File: src/rtl/fm_chunk_rx.sv
`timescale 1ns/1ps
`default_nettype none
// ============================================================================
// Module   : fm_chunk_rx
// Purpose  : Receives multi-byte chunks into a small FIFO and serializes them
//            MSB byte first onto a byte stream with valid/ready handshake.
//            Tracks byte position inside a frame-memory buffer (out_last) and
//            the buffer parity (out_buf_idx).
// Ports    : clk, rst_n          - clock, synchronous active-low reset
//            in_chunk_valid/_data/_ready - chunk input handshake
//            out_valid/_data/_ready      - byte output handshake
//            out_last           - current byte is last of a buffer
//            out_buf_idx        - buffer parity of current byte
//            overflow           - sticky chunk-drop flag
// Config   : FM_CHUNK_RX_OVF_EN - when defined, builds the sticky overflow
//            detector; otherwise overflow is tied low.
// Revision : 1.0 - initial release
// ============================================================================
module fm_chunk_rx #(
    parameter int CHUNK_SIZE  = 2,
    parameter int DATA_BITS   = 8,
    parameter int BUFFER_SIZE = 64,
    parameter int FIFO_DEPTH  = 4
) (
    input  logic                            clk,
    input  logic                            rst_n,
    input  logic                            in_chunk_valid,
    input  logic [CHUNK_SIZE*DATA_BITS-1:0] in_chunk_data,
    output logic                            in_chunk_ready,
    output logic                            out_valid,
    output logic [DATA_BITS-1:0]            out_data,
    input  logic                            out_ready,
    output logic                            out_last,
    output logic                            out_buf_idx,
    output logic                            overflow
);

    localparam int CW    = CHUNK_SIZE * DATA_BITS;
    localparam int PTR_W = $clog2(FIFO_DEPTH);
    localparam int OCC_W = PTR_W + 1;
    localparam int IDX_W = (CHUNK_SIZE > 1) ? $clog2(CHUNK_SIZE) : 1;
    localparam int BC_W  = (BUFFER_SIZE > 1) ? $clog2(BUFFER_SIZE) : 1;

    localparam logic [IDX_W-1:0] LAST_IDX  = IDX_W'(CHUNK_SIZE - 1);
    localparam logic [BC_W-1:0]  LAST_BYTE = BC_W'(BUFFER_SIZE - 1);
    localparam logic [OCC_W-1:0] FULL_OCC  = OCC_W'(FIFO_DEPTH);

    typedef enum logic [0:0] {
        ST_IDLE  = 1'b0,
        ST_SHIFT = 1'b1
    } state_t;

    // ------------------------------------------------------------------
    // Chunk FIFO
    // ------------------------------------------------------------------
    logic [CW-1:0]    fifo_mem_q [FIFO_DEPTH];
    logic [PTR_W-1:0] wr_ptr_q;
    logic [PTR_W-1:0] rd_ptr_q;
    logic [OCC_W-1:0] occ_q;

    logic push;
    logic pop;
    logic fifo_nempty;

    // Ready depends on registered occupancy only, so a pop in the same
    // cycle never opens an extra slot combinationally.
    assign in_chunk_ready = (occ_q != FULL_OCC);
    assign push           = in_chunk_valid && in_chunk_ready;
    assign fifo_nempty    = (occ_q != '0);

    always_ff @(posedge clk) begin
        if (push) begin
            fifo_mem_q[wr_ptr_q] <= in_chunk_data;
        end
    end

    // Pointers are exactly PTR_W bits wide; FIFO_DEPTH is a power of two so
    // natural binary overflow gives the modulo wrap.
    always_ff @(posedge clk) begin
        if (!rst_n) begin
            wr_ptr_q <= '0;
            rd_ptr_q <= '0;
            occ_q    <= '0;
        end else begin
            if (push) begin
                wr_ptr_q <= wr_ptr_q + PTR_W'(1);
            end
            if (pop) begin
                rd_ptr_q <= rd_ptr_q + PTR_W'(1);
            end
            case ({push, pop})
                2'b10:   occ_q <= occ_q + OCC_W'(1);
                2'b01:   occ_q <= occ_q - OCC_W'(1);
                default: occ_q <= occ_q;
            endcase
        end
    end

    // ------------------------------------------------------------------
    // Serializer
    // ------------------------------------------------------------------
    state_t           state_q;
    state_t           state_d;
    logic [CW-1:0]    shreg_q;
    logic [CW-1:0]    shreg_d;
    logic [IDX_W-1:0] idx_q;
    logic [IDX_W-1:0] idx_d;
    logic             out_hs;

    assign out_valid = (state_q == ST_SHIFT);
    assign out_hs    = out_valid && out_ready;
    // The shift register is left-shifted on each accepted byte, so the
    // current byte always sits in the top DATA_BITS.
    assign out_data  = out_valid ? shreg_q[CW-1 -: DATA_BITS] : '0;

    always_comb begin
        state_d = state_q;
        shreg_d = shreg_q;
        idx_d   = idx_q;
        pop     = 1'b0;
        case (state_q)
            ST_IDLE: begin
                if (fifo_nempty) begin
                    pop     = 1'b1;
                    shreg_d = fifo_mem_q[rd_ptr_q];
                    idx_d   = '0;
                    state_d = ST_SHIFT;
                end
            end
            ST_SHIFT: begin
                if (out_hs) begin
                    if (idx_q == LAST_IDX) begin
                        idx_d = '0;
                        // Back-to-back reload keeps the stream gap-free.
                        if (fifo_nempty) begin
                            pop     = 1'b1;
                            shreg_d = fifo_mem_q[rd_ptr_q];
                        end else begin
                            state_d = ST_IDLE;
                        end
                    end else begin
                        shreg_d = shreg_q << DATA_BITS;
                        idx_d   = idx_q + IDX_W'(1);
                    end
                end
            end
            default: begin
                state_d = ST_IDLE;
            end
        endcase
    end

    always_ff @(posedge clk) begin
        if (!rst_n) begin
            state_q <= ST_IDLE;
            shreg_q <= '0;
            idx_q   <= '0;
        end else begin
            state_q <= state_d;
            shreg_q <= shreg_d;
            idx_q   <= idx_d;
        end
    end

    // ------------------------------------------------------------------
    // Buffer byte counter and parity
    // ------------------------------------------------------------------
    logic [BC_W-1:0] bcnt_q;
    logic [BC_W-1:0] bcnt_d;
    logic            bidx_q;
    logic            bidx_d;

    assign out_last    = (bcnt_q == LAST_BYTE);
    assign out_buf_idx = bidx_q;

    always_comb begin
        bcnt_d = bcnt_q;
        bidx_d = bidx_q;
        if (out_hs) begin
            if (out_last) begin
                bcnt_d = '0;
                bidx_d = ~bidx_q;
            end else begin
                bcnt_d = bcnt_q + BC_W'(1);
            end
        end
    end

    always_ff @(posedge clk) begin
        if (!rst_n) begin
            bcnt_q <= '0;
            bidx_q <= 1'b0;
        end else begin
            bcnt_q <= bcnt_d;
            bidx_q <= bidx_d;
        end
    end

    // ------------------------------------------------------------------
    // Overflow detection (optional)
    // ------------------------------------------------------------------
`ifdef FM_CHUNK_RX_OVF_EN
    logic ovf_q;

    always_ff @(posedge clk) begin
        if (!rst_n) begin
            ovf_q <= 1'b0;
        end else if (in_chunk_valid && !in_chunk_ready) begin
            ovf_q <= 1'b1;
        end
    end

    assign overflow = ovf_q;
`else
    assign overflow = 1'b0;
`endif

endmodule
`default_nettype wire

File: config.mk
export PLATFORM = ihp-sg13g2
export DESIGN_NAME = fm_chunk_rx
export DESIGN_NICKNAME = d
export VERILOG_FILES = /design/src/rtl/fm_chunk_rx.sv
export SDC_FILE = /design/constraint.sdc
export NUM_CORES = 1
export LEC_CHECK = 0
export BUFFER_PORTS_ARGS = -buffer_cell sg13g2_buf_2
export CAP_MARGIN = 40
export CELL_PAD_IN_SITES_DETAIL_PLACEMENT = 1
export CELL_PAD_IN_SITES_GLOBAL_PLACEMENT = 1
export CORE_ASPECT_RATIO = 0.75
export CORE_MARGIN = 20
export CORE_UTILIZATION = 45
export DETAILED_ROUTE_END_ITERATION = 10
export PLACE_DENSITY_LB_ADDON = 0.08
export SYNTH_ARGS = -nofsm -noshare
export SYNTH_HDL_FRONTEND = slang
export SYNTH_SLANG_ARGS = --single-unit
File: constraint.sdc
create_clock -name clk -period 1.4 [get_ports clk]
set_input_delay 0.28 -clock clk [delete_from_list [all_inputs] [get_ports clk]]
set_output_delay 0.28 -clock clk [all_outputs]
set_load 0.05 [all_outputs]
==> impl_metrics.toml, run 1 <==
[status]
status = "finished, violations left"
violations = "max-fanout violations"

[sta]
fmax_ghz = 0.7804
drv_fanout = 1
whs_ns = 0.1901
fin_tns_setup_ns = 0
finalSetupViolCount = 0
hold_viol = 0
worst_slew_pin_slew_ns = 0.3814
post-route-period-util_pct = 91.53
timing.slew.headroom_pct = 84.79
period_minus_slack_ns = 1.281
fin_skew_ns = 0.005322
slew_violations = 0
rsz0062_at_grt = "false"

[synthesis]
synth_top_area_share_pct = 58.82
yosys.area.top_type = "dfrbpq_1"
synth_mux_area_share_pct = 22.25
synth.area.top_cells = "dfrbpq_1 (59%), mux2_1 (11%), mux4_1 (7.5%)"
synth-main-ff-cell = "dfrbpq_1"
netlist-cell-type-count = 32
synth_xor_area_share_pct = 1.956
syn_area_per_cell_um2 = 24.51
synth_comb_area_leader = "multiplexers"
synth-simple-area-share_pct = 6.335
syn_inst = 333
synth_compound_area_share_pct = 6.394
synth_common_cells = "dfrbpq_1 (98), mux2_1 (50), nor2_1 (25), a22oi_1 (17)"
syn_area_um2 = 8163
synth-seq-cells = 98
yosysMostFrequentCell = "dfrbpq_1"
seq_area_frac_synth_pct = 58.82
ys_warn_count = 1

[worst_setup_path]
crit_top_cell = "buf_2"
cp.required_ns = 1.12
worst-path-buf-inv = 3
critPathTopFamily = "buffers and inverters"
regToRegSetupSlack_ns = 0.18
critPathKind = "flip-flop to primary output"
cp_cell_sequence = "buf_2, buf_2, and2_1, buf_2"
cp_max_fo = 8
cp-end-kind = "primary output"
worstSetupStartpointType = "flip-flop"
cp_slowest_stage_delay_ns = 0.23
cp_slowest_cell = "dfrbpq_2"
cp.arrival_ns = 1.00

[detailed_routing]
drtIter0Drc = 121
drt-wirelength-per-cell_um = 27.18
drtAntennaViolNets = 0
first_pass_iters = 4
wl_um = 13620
vias = 2790
wl_metal2_um = 7136
vias_per_cell = 5.569
drc = 0
wl_metal4_um = 48
metal3_length_um = 6434

[floorplanning]
num_rows = 30
die_h_um = 156.6
initial_utilization_pct = 46.43
tap_cells = 0
die_w_um = 195.5
dieArea_um2 = 30630
io_pins = 33
coreArea_um2 = 17580

[clock_network]
root_buffer = "buf_8"
cts_buffer_depth = 2
cts_buffers = 17
h-tree-depth = 4
clk_pin_slew_worst_paths_ns = 0.03
clock_sinks = 98
clkLatencyLatePin_ns = 0.29
cts_tree = "done"

[global_route]
busiest_layer = "Metal2"
grt.total_usage_pct = 6.241
overflow = 0
antenna_found_initial = 0
grt_max_degree = 17
use_metal4_pct = 0
grt.metal2_usage_pct = 15.05
grtUsagemetal3_pct = 10.47
grt_first_pass_wirelength_um = 21520
grt_pass1_vias = 3190

[flow_run]
maxCapViolations = 0

[final_layout]
multi_input_area_um2 = 3021
layout-drive-gt1-share_pct = 16.37
area_growth_pct = 22.92
antenna_cells = 0
regArea_um2 = 4803
nets = 509
fillCellCount = 1067

[power_and_ir_drop]
p_leak_nw = 492.5
ir_drop_mv = 9.534
cellPowerDensity_nw_per_um2 = 897.3

[placed_design]
io_buffers = 31
hpwl_um = 10140
gp_congestion = 0.5121

[hold_path]
min_path_type = "input port to flip-flop"
final cells by class:
class,count,area share [%]
clock buffers,17,7.468
clock inverters,14,0.7595
inverters,7,0.3797
multi-input cells,203,30.11
flip-flops and latches,98,47.87
tie cells,99,7.161
repair buffers,63,6.257
power breakdown:
group          total [mW]  internal, mW  switching (mW)
logic                1.38         0.790           0.594
clock network        2.60          1.74           0.856
registers            5.02          4.74           0.280
flip-flops by register name, indices dropped and copies added, names as in the netlist, named ones only:
signal / count
fifo_mem_q: 64
shreg_q: 16
bcnt_q: 6
occ_q: 3
rd_ptr_q: 2
wr_ptr_q: 2
idx_q: 1
out_buf_idx: 1
out_valid: 1
cells by family after synthesis:
family | Yosys count
flops | 98
buf+inv | 30
xor+xnor | 11
mux | 81
other cells | 2
simple gates | 60
compound gates | 51
per-layer routing:
| layer | share of wire (%) | vias up |
|---|---|---|
| Metal5 | 0 | - |
| Metal1 | - | 1521 |
| Metal2 | 52 | 1259 |
| Metal3 | 47 | 10 |
| Metal4 | 0.35 | 0 |
cells in the final DEF (no fill, tap or decap), types with 16 or more instances in the layout:
cell type and n:
a22oi_1 17, buf_1 19, buf_16 16, buf_2 34
dfrbpq_1 97, inv_1 21, mux2_1 50, mux4_1 16
nor2_1 25, tiehi 98
stage by stage:
step | cells | area, um2 | setup WS [ns] | total power, mW | utilization (%)
final | 501 | 10030 | 0.1185 | 9.003 | 57.07
after global routing | 501 | 10030 | 0.03251 | 9.336 | 57.07
after CTS | 499 | 9997 | 0.02853 | 9.076 | 56.86
after detailed placement | 468 | 9168 | 0.09534 | 6.445 | 52.15
after global placement | 468 | 9168 | 0.1650 | 6.395 | 52.15
after floorplan | 430 | 8867 | 0.1548 | 6.059 | -
path summary, 6_finish.rpt:
kind,from,end,cells past startpoint
max reg2reg,occ_q[1],fifo_mem_q[0][4],5
min reg2reg,shreg_q[7],shreg_q[7],2
min,rst_n,idx_q,3
max,out_valid,out_data[6],4
worst reg2reg max path, stage by stage (launching register included):
cell and delay (ns):
dfrbpq_1 0.27, nor2_2 0.11, a21o_1 0.16, nor3_2 0.12, buf_1 0.21, mux2_2 0.22
repair_timing:
action                                  4_1_cts  5_1_grt
pin swaps                                     0        1
setup buffers                                 0        2
endpoints found under the setup margin        8       16
hold buffers                                  0        0
gates resized for setup                       2        2
No activity file was read; power rests on OpenSTA's default activity.
==> run 2: changes to the inputs <==
--- a/config.mk
+++ b/config.mk
@@ -9,7 +9,7 @@
 export CAP_MARGIN = 40
 export CELL_PAD_IN_SITES_DETAIL_PLACEMENT = 1
 export CELL_PAD_IN_SITES_GLOBAL_PLACEMENT = 1
-export CORE_ASPECT_RATIO = 0.75
+export CORE_ASPECT_RATIO = 1.2
 export CORE_MARGIN = 20
 export CORE_UTILIZATION = 45
 export DETAILED_ROUTE_END_ITERATION = 10
==> impl_metrics.toml, run 2 (synthesis results as in run 1) <==
[worst_setup_path]
worstSetupStartpointType = "flip-flop"
critPathKind = "flip-flop to flip-flop"
cp_slowest_cell = "nor3_1"
cp-end-kind = "flip-flop"
cp_cell_sequence = "nor3_1, a22oi_1, buf_1, o21ai_1, a21oi_1"
cp.arrival_ns = 1.45
cp.required_ns = 1.57
cp_max_fo = 8
cp_slowest_stage_delay_ns = 0.32

[sta]
timing.slew.headroom_pct = 84.45
whs_ns = 0.1888
post-route-period-util_pct = 91.54
finalSetupViolCount = 0
worst_slew_pin_slew_ns = 0.3899
fmax_ghz = 0.7803
drv_fanout = 1
fin_tns_setup_ns = 0
period_minus_slack_ns = 1.282
slew_violations = 0
rsz0062_at_grt = "false"
fin_skew_ns = 0.002783
hold_viol = 0

[clock_network]
h-tree-depth = 4
cts_buffer_depth = 2
cts_buffers = 17
clock_sinks = 98
cts_setup_buffers = 0
root_buffer = "buf_8"
post_cts_resize_count = 0
cts_hold_buf = 0
cts_tree = "done"
clkLatencyLatePin_ns = 0.30
clk_pin_slew_worst_paths_ns = 0.03

[detailed_routing]
drt-wirelength-per-cell_um = 27.32
vias = 2796
drc = 0
drtIter0Drc = 98
vias_per_cell = 5.614
drtAntennaViolNets = 0
wl_um = 13600
first_pass_iters = 4

[global_route]
grt.total_usage_pct = 6.218
grt_first_pass_wirelength_um = 21220
antenna_found_initial = 0
grt_pass1_vias = 3128
grt_max_degree = 17
overflow = 0

[final_layout]
most-common-layout-cells = "dfrbpq_1 (98), tiehi (98), mux2_1 (50), buf_2 (41), nor2_1 (25)"
stdcell_count = 498
final_util_pct = 56.71
fillCellCount = 1034
layout-drive-gt1-share_pct = 16.67
largest_reg_flops = 64
area_growth_pct = 22.14
top_register = "fifo_mem_q"
largestRegisters = "fifo_mem_q (64), shreg_q (16), bcnt_q (6)"
nets = 506
antenna_cells = 0

[hold_path]
min_path_type = "input port to flip-flop"

[floorplanning]
initial_utilization_pct = 46.43
tap_cells = 0
coreArea_um2 = 17580
io_pins = 33
dieArea_um2 = 30560
num_rows = 38
die_w_um = 163.0
die_h_um = 187.5

[status]
status = "finished, violations left"
violations = "max-fanout violations"

[flow_run]
maxCapViolations = 0

[placed_design]
placed_cells_incl_taps = 467
io_buffers = 31
hpwl_um = 10400
gp_congestion = 0.4750

[power_and_ir_drop]
cellPowerDensity_nw_per_um2 = 897.8
ir_drop_mv = 11.06
p_leak_nw = 504.3
-- run 2: cell type report --
cell class                 count  area [um2]  area share (%)
sequential                    98        4801           48.15
multi-input combinational    203        3016           30.25
clock inverter                14       76.20          0.7643
tie                           99       718.5           7.207
timing repair buffer          60       571.5           5.732
clock buffer                  17       749.3           7.516
inverter                       7       38.10          0.3822
-- run 2: worst max-delay path: cells and delay by family, from the launching register on --
family | cells | cell delay, ns
buffers and inverters | 1 | 0.18
AOI/OAI and AO/OA | 3 | 0.40
DFF | 1 | 0.25
and+or+nand+nor | 1 | 0.32
-- run 2: per-stage QoR --
| step | total power, mW | worst slack [ns] | area, um2 |
|---|---|---|---|
| 4_1_cts | 9.027 | 0.05529 | 9968 |
| 6_report | 8.951 | 0.1184 | 9970 |
| 5_1_grt | 9.276 | 0.01553 | 9970 |
| 3_5_place_dp | 6.410 | 0.1248 | 9143 |
| 3_3_place_gp | 6.364 | 0.1600 | 9143 |
| 2_1_floorplan | 6.059 | 0.1548 | 8867 |
-- run 2: final timing paths --
| path | slack (ns) | cells past startpoint | start | to |
|---|---|---|---|---|
| worst max-delay path | 0.12 | 5 | occ_q[0] | shreg_q[9] |
| worst min-delay path | 0.19 | 3 | rst_n | occ_q[2] |
| worst max register to register | 0.12 | 5 | occ_q[0] | shreg_q[9] |
| worst min register to register | 0.32 | 1 | fifo_mem_q[1][8] | fifo_mem_q[1][8] |
-- run 2: power breakdown --
part	total (mW)	internal, mW	switching (mW)
registers	5.01	4.74	0.269
clock network	2.58	1.74	0.844
logic	1.36	0.763	0.593
total	8.95	7.24	1.71
-- run 2: metal layers --
layer	vias to the layer above	routed length, um	track usage (%)
Metal5	-	0	0
Metal1	1522	-	-
Metal2	1266	7803	16.00
Metal3	8	5754	9.542
Metal4	0	45	0
==> run 3: changes to the inputs <==
--- a/config.mk
+++ b/config.mk
@@ -10,9 +10,10 @@
 export CELL_PAD_IN_SITES_DETAIL_PLACEMENT = 1
 export CELL_PAD_IN_SITES_GLOBAL_PLACEMENT = 1
 export CORE_ASPECT_RATIO = 1.2
-export CORE_MARGIN = 20
 export CORE_UTILIZATION = 45
+export CTS_CLUSTER_DIAMETER = 40
 export DETAILED_ROUTE_END_ITERATION = 10
+export HOLD_SLACK_MARGIN = 0.12
 export PLACE_DENSITY_LB_ADDON = 0.08
 export SYNTH_ARGS = -nofsm -noshare
 export SYNTH_HDL_FRONTEND = slang
==> impl_metrics.toml, run 3 (synthesis results as in run 1) <==
[status]
status = "finished, violations left"
violations = "max-fanout violations"

[sta]
whs_ns = 0.1853
timing.slew.headroom_pct = 83.70
fin_skew_ns = 0.002656
finalSetupViolCount = 0
rsz0062_at_grt = "false"
period_minus_slack_ns = 1.260
hold_viol = 0
post-route-worst-setup-slack_ns = 0.1401
fmax_ghz = 0.7937
slew_violations = 0
drv_fanout = 1
worst_slew_pin_slew_ns = 0.4087
post-route-period-util_pct = 89.99
fin_tns_setup_ns = 0

[placed_design]
gp_congestion = 0.4605
dp_slack_ns = 0.1050
dpl-instance-area_um2 = 9175
hpwl_um = 9983
io_buffers = 31

[power_and_ir_drop]
ir_drop_mv = 9.252
power_frac_clock_pct = 28.9
cellPowerDensity_nw_per_um2 = 896.8
p_sw_share_pct = 19.04
internal-power_mw = 7.262
p_leak_nw = 496.2
seq_power_share_pct = 56.0
power_switching_mw = 1.708
p_comb_share_pct = 15.1

[clock_network]
clkLatencyLatePin_ns = 0.30
cts_setup_buffers = 0
h-tree-depth = 4
clock_sinks = 98
root_buffer = "buf_8"
cts_buffers = 17
cts_buffer_depth = 2
clk_pin_slew_worst_paths_ns = 0.03
cts_tree = "done"

[detailed_routing]
first_pass_iters = 4
wl_um = 13070
vias_per_cell = 5.571
drtAntennaViolNets = 0
vias = 2791
drc = 0
drt-wirelength-per-cell_um = 26.08
drtIter0Drc = 95

[worst_setup_path]
cp.arrival_ns = 0.98
cp.required_ns = 1.12
critPathKind = "flip-flop to primary output"
cp_cell_sequence = "buf_1, and2_1, buf_2"
cp-end-kind = "primary output"
cp_slowest_cell = "dfrbpq_1"
regToRegSetupSlack_ns = 0.19
cp_slowest_stage_delay_ns = 0.25
cp_max_fo = 8
worstSetupStartpointType = "flip-flop"

[hold_path]
min_path_type = "input port to flip-flop"

[global_route]
grt.metal2_usage_pct = 16.20
grt_pass1_vias = 3184
antenna_found_initial = 0
use_metal4_pct = 0.1071
grt_first_pass_wirelength_um = 21120
busiest_layer = "Metal2"
grt.total_usage_pct = 6.506
grtUsagemetal3_pct = 10.26
overflow = 0
grt_max_degree = 17

[final_layout]
area_growth_pct = 22.54
antenna_cells = 0
fin_area_um2 = 10000
top_register = "fifo_mem_q"
largest_reg_flops = 64
nets = 509
largestRegisters = "fifo_mem_q (64), shreg_q (16), bcnt_q (6)"
most-common-layout-cells = "dfrbpq_1 (98), tiehi (98), mux2_1 (50), buf_2 (37), nor2_1 (25)"
layout-drive-gt1-share_pct = 15.77

[floorplanning]
coreArea_um2 = 17580
initial_utilization_pct = 46.43
num_rows = 38
tap_cells = 0
io_pins = 33
die_w_um = 158.0
die_h_um = 182.5
dieArea_um2 = 28830

[flow_run]
maxCapViolations = 0
run 3: power by group through the flow:
stage | combinational, mW | clock (mW) | sequential, mW
after floorplan | 1.12 | 0 | 4.94
after global placement | 1.34 | 0 | 5.05
after detailed placement | 1.36 | 0 | 5.07
after CTS | 1.38 | 2.63 | 5.03
after global routing | 1.49 | 2.73 | 5.09
final | 1.36 | 2.59 | 5.02
run 3: critical path, delay by kind of cell, from the launching register on:
| family | cells | cell delay [ns] |
|---|---|---|
| buffers and inverters | 2 | 0.31 |
| flip-flops | 1 | 0.25 |
| AND/OR/NAND/NOR | 1 | 0.12 |
run 3: area by class of cell:
| cell class | count | area (um2) |
|---|---|---|
| Sequential cell | 98 | 4801 |
| Fill cell | 1062 | 7579 |
| Clock buffer | 17 | 749.3 |
| Inverter | 7 | 38.10 |
| Tie cell | 99 | 718.5 |
| Timing Repair Buffer | 63 | 604.2 |
| Multi-Input combinational cell | 203 | 3016 |
| Clock inverter | 14 | 76.20 |
run 3: timing repair:
item	in CTS	in global routing
resized for setup	0	1
hold buffers	0	0
setup endpoints to repair	0	2
run 3: stage by stage:
step                power, mW  cells  util, %
finish                  8.971    501    56.89
global route            9.302    501    56.89
CTS                     9.037    501    56.88
detailed placement      6.427    470    52.19
global placement        6.389    470    52.19
floorplan               6.059    430        -
run 3: path summary, 6_finish.rpt:
kind               from          endpoint  cells past startpoint
min reg2reg  shreg_q[7]        shreg_q[7]                      2
min               rst_n          occ_q[2]                      3
max           out_valid       out_data[7]                      3
max reg2reg    occ_q[0]  fifo_mem_q[1][1]                      5
run 3: layer usage:
layer | up-vias | routed length (um) | share of wire, %
Metal5 | - | 0 | 0
Metal3 | 19 | 5663 | 43
Metal2 | 1244 | 7277 | 56
Metal1 | 1528 | - | -
Metal4 | 0 | 124 | 0.95
